==> src/rtl/ctrl_pkg.sv <==
// Shared control-word types for the I2S transmit path, plus frame-length helpers.
package ctrl_pkg;

  typedef enum logic {
    f16bits = 1'b0,
    f32bits = 1'b1
  } frame_size_t;

  typedef struct packed {
    logic        mute;
    frame_size_t frame_size;
  } OP_t;

  localparam int FRAME_LEN16 = 16;
  localparam int FRAME_LEN32 = 32;

  function automatic logic [5:0] frame_len(input OP_t op);
    return (op.frame_size == f16bits) ? 6'(FRAME_LEN16) : 6'(FRAME_LEN32);
  endfunction

endpackage

==> src/rtl/sync_fifo_core.sv <==
// Single-clock FIFO storage with read/write pointers, occupancy count and
// status flags derived from the registered occupancy.
module sync_fifo_core #(
  parameter int WIDTH  = 32,
  parameter int ADDR   = 3,
  parameter int AF_LVL = 6,
  parameter int AE_LVL = 2
) (
  input  logic             sclk,
  input  logic             rst_,
  input  logic             wr_req,
  input  logic             rd_req,
  input  logic [WIDTH-1:0] wdata,
  output logic [WIDTH-1:0] rdata,
  output logic             wr_ok,
  output logic             rd_ok,
  output logic [ADDR:0]    level,
  output logic             full,
  output logic             empty,
  output logic             almost_full,
  output logic             almost_empty
);

  localparam int DEPTH = 1 << ADDR;
  localparam logic [ADDR:0] FULL_LVL = (ADDR+1)'(DEPTH);
  localparam logic [ADDR:0] AF_L     = (ADDR+1)'(AF_LVL);
  localparam logic [ADDR:0] AE_L     = (ADDR+1)'(AE_LVL);

  logic [WIDTH-1:0] mem_q [DEPTH];
  logic [ADDR-1:0]  wr_ptr_q, wr_ptr_d;
  logic [ADDR-1:0]  rd_ptr_q, rd_ptr_d;
  logic [ADDR:0]    level_q, level_d;

  assign level        = level_q;
  assign full         = (level_q == FULL_LVL);
  assign empty        = (level_q == '0);
  assign almost_full  = (level_q >= AF_L);
  assign almost_empty = (level_q <= AE_L);
  assign rdata        = mem_q[rd_ptr_q];

  // NOTE: every variable driven here gets a default first, so no latch is inferred.
  always_comb begin
    wr_ok    = wr_req && !full;
    rd_ok    = rd_req && !empty;
    wr_ptr_d = wr_ok ? wr_ptr_q + 1'b1 : wr_ptr_q;
    rd_ptr_d = rd_ok ? rd_ptr_q + 1'b1 : rd_ptr_q;
    level_d  = level_q;
    case ({wr_ok, rd_ok})
      2'b10:   level_d = level_q + 1'b1;
      2'b01:   level_d = level_q - 1'b1;
      default: level_d = level_q;
    endcase
  end

  // NOTE: sequential state uses non-blocking assignments so all flops update together.
  always_ff @(posedge sclk) begin
    if (!rst_) begin
      wr_ptr_q <= '0;
      rd_ptr_q <= '0;
      level_q  <= '0;
    end else begin
      wr_ptr_q <= wr_ptr_d;
      rd_ptr_q <= rd_ptr_d;
      level_q  <= level_d;
    end
  end

  // NOTE: storage is deliberately left out of reset; only valid entries are ever read.
  always_ff @(posedge sclk) begin
    if (wr_ok) mem_q[wr_ptr_q] <= wdata;
  end

endmodule

==> src/rtl/tx_serial_fifo.sv <==
// Transmit sample buffer: FIFO of parallel words serialised MSB-first on bit_en,
// with underrun, mute, frame-abort handling and sticky error flags.
module tx_serial_fifo
  import ctrl_pkg::*;
#(
  parameter int WIDTH  = 32,
  parameter int ADDR   = 3,
  parameter int AF_LVL = 6,
  parameter int AE_LVL = 2
) (
  input  logic             sclk,
  input  logic             rst_,
  input  OP_t              OP,
  input  logic             wr_en,
  input  logic [WIDTH-1:0] din,
  input  logic             bit_en,
  input  logic             frame_start,
  input  logic             clr_err,
  output logic             dout,
  output logic             full,
  output logic             empty,
  output logic             almost_full,
  output logic             almost_empty,
  output logic [ADDR:0]    level,
  output logic             ovf,
  output logic             udf
);

  logic             load;
  logic [WIDTH-1:0] head;
  logic             wr_ok, rd_ok;
  logic [31:0]      load_word;

  logic [31:0] shift_q, shift_d;
  logic [4:0]  cnt_q, cnt_d;
  logic        dout_q, dout_d;
  logic        ovf_q, ovf_d;
  logic        udf_q, udf_d;

  assign load = frame_start && bit_en;
  assign dout = dout_q;
  assign ovf  = ovf_q;
  assign udf  = udf_q;

  sync_fifo_core #(
    .WIDTH (WIDTH),
    .ADDR  (ADDR),
    .AF_LVL(AF_LVL),
    .AE_LVL(AE_LVL)
  ) u_core (
    .sclk        (sclk),
    .rst_        (rst_),
    .wr_req      (wr_en),
    .rd_req      (load),
    .wdata       (din),
    .rdata       (head),
    .wr_ok       (wr_ok),
    .rd_ok       (rd_ok),
    .level       (level),
    .full        (full),
    .empty       (empty),
    .almost_full (almost_full),
    .almost_empty(almost_empty)
  );

  always_comb begin
    // Left-align the outgoing word in a 32-bit shifter; an underrun sends zeros.
    load_word = '0;
    if (rd_ok) begin
      if (OP.frame_size == f16bits) load_word = {head[15:0], 16'h0000};
      else                          load_word = 32'(head) << (32 - WIDTH);
    end

    shift_d = shift_q;
    cnt_d   = cnt_q;
    dout_d  = dout_q;
    if (load) begin
      dout_d  = load_word[31];
      shift_d = load_word << 1;
      cnt_d   = 5'(frame_len(OP) - 6'd1);
    end else if (bit_en) begin
      if (cnt_q != '0) begin
        dout_d  = shift_q[31];
        shift_d = shift_q << 1;
        cnt_d   = cnt_q - 1'b1;
      end else begin
        dout_d = 1'b0;
      end
    end
    if (OP.mute) dout_d = 1'b0;

    // A clear and a fresh error in the same cycle leave the flag set.
    ovf_d = clr_err ? 1'b0 : ovf_q;
    udf_d = clr_err ? 1'b0 : udf_q;
    if (wr_en && !wr_ok) ovf_d = 1'b1;
    if (load && !rd_ok)  udf_d = 1'b1;
  end

  always_ff @(posedge sclk) begin
    if (!rst_) begin
      shift_q <= '0;
      cnt_q   <= '0;
      dout_q  <= 1'b0;
      ovf_q   <= 1'b0;
      udf_q   <= 1'b0;
    end else begin
      shift_q <= shift_d;
      cnt_q   <= cnt_d;
      dout_q  <= dout_d;
      ovf_q   <= ovf_d;
      udf_q   <= udf_d;
    end
  end

endmodule
==> config.mk <==
export PLATFORM = asap7
export DESIGN_NAME = tx_serial_fifo
export DESIGN_NICKNAME = d
export VERILOG_FILES = /design/src/rtl/ctrl_pkg.sv /design/src/rtl/sync_fifo_core.sv /design/src/rtl/tx_serial_fifo.sv
export SDC_FILE = /design/constraint.sdc
export NUM_CORES = 1
export LEC_CHECK = 0
export BUFFER_PORTS_ARGS = -buffer_cell BUFx2_ASAP7_75t_R
export CAP_MARGIN = 10
export CORE_MARGIN = 1
export CORE_UTILIZATION = 44
export CORNER = TC
export DETAILED_ROUTE_END_ITERATION = 7
export GPL_TIMING_DRIVEN = 0
export PLACE_DENSITY = 0.68
export SYNTH_ARGS = -nofsm -noshare
export SYNTH_HDL_FRONTEND = slang
export SYNTH_SLANG_ARGS = --single-unit
==> constraint.sdc <==
# times in ps, capacitances in fF
create_clock -name sclk -period 740 [get_ports sclk]
set_clock_uncertainty 5 [all_clocks]
set_input_delay 148 -clock sclk [delete_from_list [all_inputs] [get_ports sclk]]
set_output_delay 148 -clock sclk [all_outputs]
set_load 2 [all_outputs]
==> key figures, run 1 <==
Synthesis
  • Post-Syn Area per Cell: around 0.13 um2
  • Top cells by area, synth: DFFHQNx1 45%, AO21x1 14%, NOR2x1 12%, OA211x2 5.2%, AND2x2 3.6%
  • Synth Register Bits: roughly 310
  • Post-Synthesis Cells: 1555
  • Syn. warnings: 1
  • Yosys cell types: 35
  • Dominant cell type by area after synthesis: DFFHQNx1
  • Synthesized area: a little over 200 um2
  • Seq/Total Area, Yosys: 0.446
  • Area share of the largest cell type after synthesis: 0.446
  • Syn_nets: roughly 1600

CTS
  • Worst-Skew Late Latency: 90 ps
  • CTS tree: done
  • H-tree depth: 1
  • Clock slew seen by the registers of the worst setup and hold paths: about 17 ps
  • # Post-CTS Setup Buffers: 0
  • Root Driver: BUFx8
  • Inserted Clock Buffers: 18
  • CTS max path bufs: 3
  • CTS sink cnt: about 310
  • Post-CTS resize count: 0
  • CTS Hold Bufs: 0

STA
  • Max Clk Rate: 2470 MHz
  • Final period utilization: 0.548
  • Hold_ws: around 60 ps
  • Final hold vios: 0
  • RSZ-0062 raised after global routing: false
  • Final setup viols: 0
  • Max-slew violation count: 0
  • Least-Margin Pin Slew: between 80 and 90 ps
  • Worst Slack Setup Final: roughly 330 ps
  • Max_slew headroom: 0.748
  • Setup TNS: 0 ps
  • Min Tclk post-route: between 400 and 500 ps

Die
  • Die Y: 23.4 um
  • Top Ports: 51
  • Die area: 547 um2
  • DIE WIDTH: roughly 23 um
  • Initial Util: 0.448
  • Total core area: 449 um2
  • Core Rows: 78

Critical path
  • Critical path launch point type: flop
  • Buf/Inv on CP: 1
  • R2r setup slk: around 400 ps
  • Beginning of the critical path: u_core.level[2]
  • Worst path slowest cell: DFFHQNx1
  • Critical Path AT: around 250 ps
  • Worst EP required: approximately 590 ps
  • Crit-path leading delay family: flip-flops
  • Critical path class: flop to output port
  • Reg2Reg Depth: 7
  • CP Capture Type: output port
  • Critical Path Stages: 3
  • Crit-path cells: AND3x2 -> AND2x2 -> BUFx2
  • CP endpoint: full
  • Crit path max fanout: 6
  • CP peak stage delay: just over 70 ps
  • Reg2reg end: shift_q[30]

Routing
  • Vias per std cell: about 8
  • Detailed-route via count: roughly 14000
  • Routed Antenna Nets: 0
  • Routed wire length per instance: 2.67 um
  • Detailed-route wire length: 4.79 mm
  • Drt drc: 0
  • Drt pass-1 iters: 4
  • Initial DRC count: ~290

Pwr
  • Pwr dens: roughly 6700 nW/um2
  • Pwr Total: about 1.5 mW
  • Worst IR Drop VDD: 3890 uV
  • Leakage power: slightly below 200 nW

Status
  • Status: finished clean

Layout
  • Antenna cells: 0
  • Fillcell total: ~2300
  • Layout Nets: between 1500 and 2000
  • Finished Core Util: 0.485
  • Fraction of layout cells with a size suffix above 1: 0.257
  • P&R area growth vs syn: 8.18%

Global routing
  • GRT Max-Usage Layer: M2
  • Vias in the first global route: roughly 12000
  • Tot GR Track Use: 0.102
  • First-pass GRT wire length: 7.08 mm
  • Pin count of the biggest net entering global routing: 26
  • M2 Track Usage GR: 0.247
  • M4 Use GR: 0.0230
  • M3 Use GR: 0.207
  • Grt ovf: 0

Place
  • Port Buffers: 49
  • HPWL Detailed: ~3.3 mm
  • GPL Wtd Cong: about 0.58
  • DP Worst Slack: ~300 ps

Min path
  • Hold Crit Class: flop to flop
  • Worst hold start: u_core.rd_ptr_q[1]

Run
  • Max-cap violations: 0
[through the flow]
stage                     cells  instance area (um2)
after floorplan            1555                  201
after global placement     1760                  209
after detailed placement   1760                  209
after CTS                  1792                  218
after global routing       1792                  218
final                      1792                  218
[area by class of cell]
cell class | count | area [um2] | area share
Sequential cell | 308 | 89.8 | 0.412
Multi-Input combinational cell | 1024 | 97.4 | 0.447
Buffer | 115 | 9.36 | 0.0430
Clock buffer | 26 | 7.76 | 0.0356
Clock inverter | 6 | 0.583 | 0.00268
Tap cell | 156 | 4.55 | 0.0209
Timing Repair Buffer | 49 | 3.57 | 0.0164
Inverter | 108 | 4.77 | 0.0219
[layer usage]
metal	wire length, um	vias up
M1	-	5364
M2	1910	7805
M3	2290	791
M4	461	81
M5	124	0
M6	0	0
M7	0	-
[power breakdown]
group / switching [mW] / internal (mW)
Clock: 0.181 / 0.228
Sequential: 0.0671 / 0.645
Combinational: 0.152 / 0.188
[synth_stat cells]
cell type / number
AND2x2: 83
AND2x4: 1
AND3x1: 14
AND3x2: 1
AND4x1: 2
AND5x1: 2
AO21x1: 333
AO21x2: 1
AO221x1: 13
AO32x1: 12
AOI21x1: 5
AOI221x1: 1
AOI22x1: 11
BUFx2: 72
BUFx3: 36
BUFx4f: 2
BUFx6f: 5
DFFHQNx1: 308
FAx1: 1
INVx1: 105
INVx2: 3
NAND2x1: 83
NOR2x1: 266
NOR2x2: 1
OA211x2: 90
OA21x2: 24
OAI21x1: 7
OAI22x1: 25
OR2x2: 13
OR3x1: 8
OR3x2: 1
OR4x1: 18
OR5x1: 2
XNOR2x2: 4
XOR2x2: 2
[logic make-up (layout without fill, tap and decap cells)]
| kind of cell | after synthesis | count (layout) | share of synthesized area |
|---|---|---|---|
| compound gates | 522 | 522 | 0.260 |
| simple gates | 495 | 495 | 0.218 |
| flops | 308 | 308 | 0.446 |
| xor+xnor | 6 | 6 | 0.00478 |
| fa+ha+maj | 1 | 1 | 0.00101 |
| buf+inv | 223 | 304 | 0.0702 |
[flip-flops by register name, indices dropped and copies added, names as in the netlist, named ones only]
register / count
u_core.wr_ptr_q: 3
cnt_q: 5
udf: 1
u_core.level: 4
shift_q: 31
ovf: 1
u_core.mem_q: 256
dout: 1
u_core.rd_ptr_q: 3
[worst min path at each step]
stage / cells after the start / slack, ps / to
2_1_floorplan: 2 / 62 / flop
3_3_place_gp: 2 / 64 / u_core.rd_ptr_q[1]
3_5_place_dp: 2 / 65 / cnt_q[4]
4_1_cts: 2 / 60 / flop
5_1_grt: 2 / 61 / flop
6_report: 2 / 60 / flop
[layout by cell type (no fill, tap or decap), types with 4 or more instances in the layout]
| cell type | Yosys | final |
|---|---|---|
| OAI22x1 | 25 | 25 |
| BUFx3 | 36 | 36 |
| BUFx2 | 72 | 121 |
| AO221x1 | 13 | 13 |
| DFFHQNx1 | 308 | 308 |
| OA21x2 | 24 | 24 |
| AO32x1 | 12 | 12 |
| AND3x1 | 14 | 14 |
| BUFx4f | 2 | 5 |
| OR4x1 | 18 | 18 |
| BUFx24 | 0 | 4 |
| AO21x1 | 333 | 333 |
| OA211x2 | 90 | 90 |
| INVx1 | 105 | 105 |
| NAND2x1 | 83 | 83 |
| AOI21x1 | 5 | 5 |
| NOR2x1 | 266 | 266 |
| XNOR2x2 | 4 | 4 |
| OR2x2 | 13 | 13 |
| OAI21x1 | 7 | 7 |
| OR3x1 | 8 | 8 |
| AND2x2 | 83 | 83 |
| AOI22x1 | 11 | 11 |
| BUFx16f | 0 | 16 |
| BUFx6f | 5 | 5 |
[tightest hold or removal path: cells and delay by family (launching register included)]
kind | cells | cell delay [ps]
AO/OA/AOI/OAI | 1 | 9
AND/OR/NAND/NOR | 1 | 20
flip-flops | 1 | 54
Note: power is estimated with default switching activity, not from simulation.
==> inputs of run 2 (changes only) <==
PLACE_DENSITY = 0.7   (was 0.68)
clock period = 335 ps   (was 740 ps; I/O delays follow)
==> key figures, run 2 (same netlist as run 1, synthesis figures left out) <==
Status
  • Status: finished clean

Pwr
  • Logic gate share of total power: 0.242
  • Worst IR Drop VDD: between 6000 and 7000 uV
  • Pwr dens: 14400 nW/um2
  • Switching pwr: 0.873 mW
  • Leakage power: around 190 nW
  • Pwr Total: between 3 and 4 mW
  • Sw Ratio: 0.280
  • Internal power: roughly 2.2 mW
  • Flop pwr share: 0.504
  • Clk network pwr share: 0.253

Place
  • Post-Place Cells: approximately 1800
  • GPL Wtd Cong: 0.586
  • HPWL Detailed: between 3 and 4 mm
  • DP Worst Slack: -26.9 ps
  • Port Buffers: 49

Critical path
  • Worst EP required: 409 ps
  • Crit path max fanout: 10
  • Critical path class: flop to flop
  • Critical path launch point type: flop
  • CP Capture Type: flop
  • Critical Path AT: a little over 400 ps

Layout
  • Antenna cells: 0
  • Largest register FFs: about 260
  • Most frequent cells in the layout: 333 x AO21x1, 308 x DFFHQNx1, 265 x NOR2x1
  • Fraction of layout cells with a size suffix above 1: 0.259
  • FF/Latch Area: between 80 and 90 um2
  • Largest regs: u_core.mem_q: 256 flops, shift_q: 31 flops, cnt_q: 5 flops
  • Post-route insts no fill: 1795
  • Area of the multi-input gates: between 90 and 100 um2
  • Fillcell total: between 2000 and 2500
  • Leading cell type in the layout, fill and taps excluded: AO21x1
  • Finished Core Util: 0.483
  • Top reg by flops: u_core.mem_q
  • Layout Nets: 1669
  • P&R area growth vs syn: 7.84%

Routing
  • Drt drc: 0
  • Initial DRC count: 329
  • Routed wire length per instance: roughly 2.7 um
  • Vias per std cell: 7.86
  • Drt pass-1 iters: 4
  • Detailed-route wire length: about 4.8 mm
  • Routed Antenna Nets: 0
  • Detailed-route via count: between 10000 and 15000

Die
  • Top Ports: 51
  • Core Rows: 78
  • Die Y: about 23 um
  • Initial Util: 0.448
  • Die area: between 500 and 600 um2
  • Total core area: 449 um2
  • DIE WIDTH: 23.4 um

STA
  • Max_slew headroom: 0.762
  • Final period utilization: 0.993
  • Final hold vios: 0
  • RSZ-0062 raised after global routing: false
  • Worst Slack Setup Final: 2.47 ps
  • Max-slew violation count: 0
  • Hold_ws: 5.50 ps
  • Min Tclk post-route: about 330 ps
  • Final setup viols: 0
  • Least-Margin Pin Slew: roughly 76 ps
  • Max Clk Rate: between 3000 and 4000 MHz

Global routing
  • Grt ovf: 0
  • Pin count of the biggest net entering global routing: 25
  • Tot GR Track Use: 0.101
  • Vias in the first global route: approximately 12000
  • First-pass GRT wire length: 7.06 mm

CTS
  • Inserted Clock Buffers: 18
  • CTS tree: done
  • H-tree depth: 1
  • Worst-Skew Late Latency: ~89 ps
  • Clock slew seen by the registers of the worst setup and hold paths: roughly 18 ps
  • CTS max path bufs: 3
  • CTS sink cnt: ~310
  • Root Driver: BUFx8

Min path
  • Hold Crit Class: input pin to flop

Run
  • Max-cap violations: 0
-- run 2: path summary, 6_finish.rpt --
check | slack [ps] | cells past startpoint | from | end
max | 2 | 7 | flop | shift_q[30]
min | 5 | 2 | din[24] | u_core.mem_q[3][24]
max reg2reg | 2 | 7 | flop | shift_q[30]
min reg2reg | 57 | 2 | u_core.rd_ptr_q[1] | flop
-- run 2: final cells by class --
| cell class | instances | share of cell area |
|---|---|---|
| plain buffers | 115 | 0.0436 |
| clock buffers | 24 | 0.0289 |
| clock inverters | 7 | 0.00376 |
| inverters | 108 | 0.0220 |
| multi-input cells | 1024 | 0.449 |
| flip-flops and latches | 308 | 0.414 |
| well taps | 156 | 0.0210 |
| repair buffers | 53 | 0.0180 |
-- run 2: per-stage QoR --
stage | area, um2 | TNS (ps)
floorplan | 201 | 0
global placement | 209 | -22.9
detailed placement | 209 | -29.0
CTS | 217 | 0
global route | 217 | 0
finish | 217 | 0
-- run 2: metal layers --
metal	wire length, um	part of all wire	GRT usage
M6	0	0	0
M7	0	0	0
M2	1850	0.39	0.250
M4	517	0.11	0.0180
M5	119	0.025	0.0180
M3	2280	0.48	0.205
-- run 2: power by group through the flow --
stage	combinational, mW	sequential [mW]	clock (mW)
CTS	0.752	1.57	0.794
detailed placement	0.744	1.61	0
floorplan	0.642	1.60	0
global placement	0.737	1.61	0
finish	0.756	1.57	0.790
global route	0.789	1.58	0.823
-- run 2: repair_timing --
action / CTS / global route
setup buffers: 3 / 0
pin swaps: 0 / 0
cloned: 0 / 0
hold buffers: 0 / 1
gates resized for setup: 2 / 6
setup endpoints to repair: 2 / 11
endpoints found under the hold margin: 0 / 1
-- run 2: worst max-delay path: stages (launching register included) --
cell      delay [ps]
DFFHQNx1          53
BUFx4f            29
NOR2x2            27
BUFx2             40
OA211x2           44
OR4x1             52
AO221x1           39
OA21x2            25
==> inputs of run 3 (changes only) <==
PLACE_DENSITY = unset   (was 0.7)
==> key figures, run 3 (same netlist as run 1, synthesis figures left out) <==
Status
  • Status: finished clean

Critical path
  • Most frequent CP cell: BUFx3
  • Worst EP required: a little over 400 ps
  • Buf/Inv on CP: 3
  • Critical path class: flop to flop
  • CP peak stage delay: a little over 50 ps
  • Worst path slowest cell: DFFHQNx1
  • Reg2reg end: dout
  • Reg2Reg Depth: 8
  • Critical path launch point type: flop
  • Crit path max fanout: 10
  • Crit-path leading delay family: compound AO/OA/AOI/OAI gates
  • Crit-path cells: BUFx3 -> INVx1 -> AND2x2 -> BUFx3 -> OA211x2 -> OR4x1 -> AO221x1 -> AO21x1
  • Critical Path AT: between 400 and 500 ps
  • CP Capture Type: flop
  • CP endpoint: dout
  • Critical Path Stages: 8
  • R2r setup slk: about 6.4 ps

CTS
  • Inserted Clock Buffers: 19
  • H-tree depth: 1
  • CTS tree: done
  • CTS max path bufs: 3
  • Worst-Skew Late Latency: 91 ps
  • Root Driver: BUFx8
  • CTS sink cnt: roughly 300
  • Clock slew seen by the registers of the worst setup and hold paths: 18 ps

Pwr
  • Pwr dens: 14500 nW/um2
  • Leakage power: 193 nW
  • Worst IR Drop VDD: between 7000 and 8000 uV

Global routing
  • Grt ovf: 0
  • First-pass GRT wire length: between 7 and 8 mm
  • Tot GR Track Use: 0.107
  • Pin count of the biggest net entering global routing: 23
  • Vias in the first global route: ~12000

Layout
  • Antenna cells: 0
  • Most frequent cells in the layout: 333 x AO21x1, 308 x DFFHQNx1, 264 x NOR2x1
  • Leading cell type in the layout, fill and taps excluded: AO21x1
  • Post-route insts no fill: 1802
  • Fraction of layout cells with a size suffix above 1: 0.262
  • Top reg by flops: u_core.mem_q
  • Largest register FFs: 256
  • Largest regs: u_core.mem_q: 256 flops, shift_q: 31 flops, cnt_q: 5 flops
  • P&R area growth vs syn: 8.42%
  • Layout Nets: between 1500 and 2000

Routing
  • Routed wire length per instance: around 2.8 um
  • Detailed-route via count: about 14000
  • Initial DRC count: roughly 340
  • Drt pass-1 iters: 4
  • Routed Antenna Nets: 0
  • Detailed-route wire length: between 5 and 6 mm
  • Vias per std cell: 7.90
  • Drt drc: 0

Die
  • Die Y: roughly 23 um
  • Core Rows: a little under 80
  • Initial Util: 0.448
  • Top Ports: between 50 and 60
  • Total core area: between 400 and 500 um2
  • DIE WIDTH: approximately 23 um
  • Die area: between 500 and 600 um2

STA
  • Final period utilization: 0.981
  • Final hold vios: 0
  • Hold_ws: 3.36 ps
  • Max Clk Rate: roughly 3000 MHz
  • Max_slew headroom: 0.732
  • Final setup viols: 0
  • RSZ-0062 raised after global routing: false
  • Min Tclk post-route: between 300 and 400 ps
  • Least-Margin Pin Slew: roughly 86 ps
  • Max-slew violation count: 0

Min path
  • Worst hold start: din[15]
  • Worst hold stages: 2
  • Hold Crit Class: input pin to flop

Run
  • Max-cap violations: 0

Place
  • Post-Place Cells: about 1800
  • HPWL Detailed: 3.44 mm
  • GPL Wtd Cong: 0.590
  • Port Buffers: roughly 50
## run 3: layout make-up
cell class	instances	area, um2
Timing Repair Buffer	57	4.21
Sequential cell	308	89.8
Buffer	115	9.62
Inverter	108	4.77
Clock inverter	3	0.539
Clock buffer	31	7.20
Tap cell	156	4.55
Fill cell	2375	231
Multi-Input combinational cell	1024	97.5
## run 3: where the power goes
part	total (mW)	internal, mW	switching [mW]
registers	1.57	1.43	0.146
logic	0.760	0.421	0.339
clock network	0.838	0.443	0.394
## run 3: worst min path at each step
stage                               end  slack [ps]
floorplan                          flop          62
CTS                 u_core.mem_q[5][29]         0.1
global placement     u_core.rd_ptr_q[1]          64
detailed placement             cnt_q[4]          64
finish              u_core.mem_q[4][15]           3
global route        u_core.mem_q[0][15]         0.1
## run 3: metrics by stage
| step | setup TNS, ps | power, mW | util | setup WS, ps | instance area (um2) |
|---|---|---|---|---|---|
| floorplan | 0 | 2.24 | - | 4.36 | 201 |
| global placement | -65.9 | 2.35 | 0.466 | -34.2 | 209 |
| detailed placement | -73.9 | 2.36 | 0.466 | -37.6 | 209 |
| CTS | 0 | 3.18 | 0.485 | 1.33 | 218 |
| global route | 0 | 3.25 | 0.486 | 0.463 | 218 |
| finish | 0 | 3.17 | 0.486 | 6.41 | 218 |
## run 3: metal layers
metal | up-vias | wire length [um] | track usage
M6 | 0 | 0 | 0
M3 | 754 | 2380 | 0.213
M7 | - | 0 | 0
M5 | 0 | 102 | 0.0175
M1 | 5383 | - | -
M2 | 8012 | 2160 | 0.271
M4 | 83 | 376 | 0.0172
## run 3: timing repair
item | 4_1_cts | 5_1_grt
endpoints found under the hold margin | 15 | 0
hold buffers | 4 | 0
setup endpoints to repair | 2 | 18
gates resized for setup | 1 | 16
setup buffers | 3 | 1
pin swaps | 1 | 2
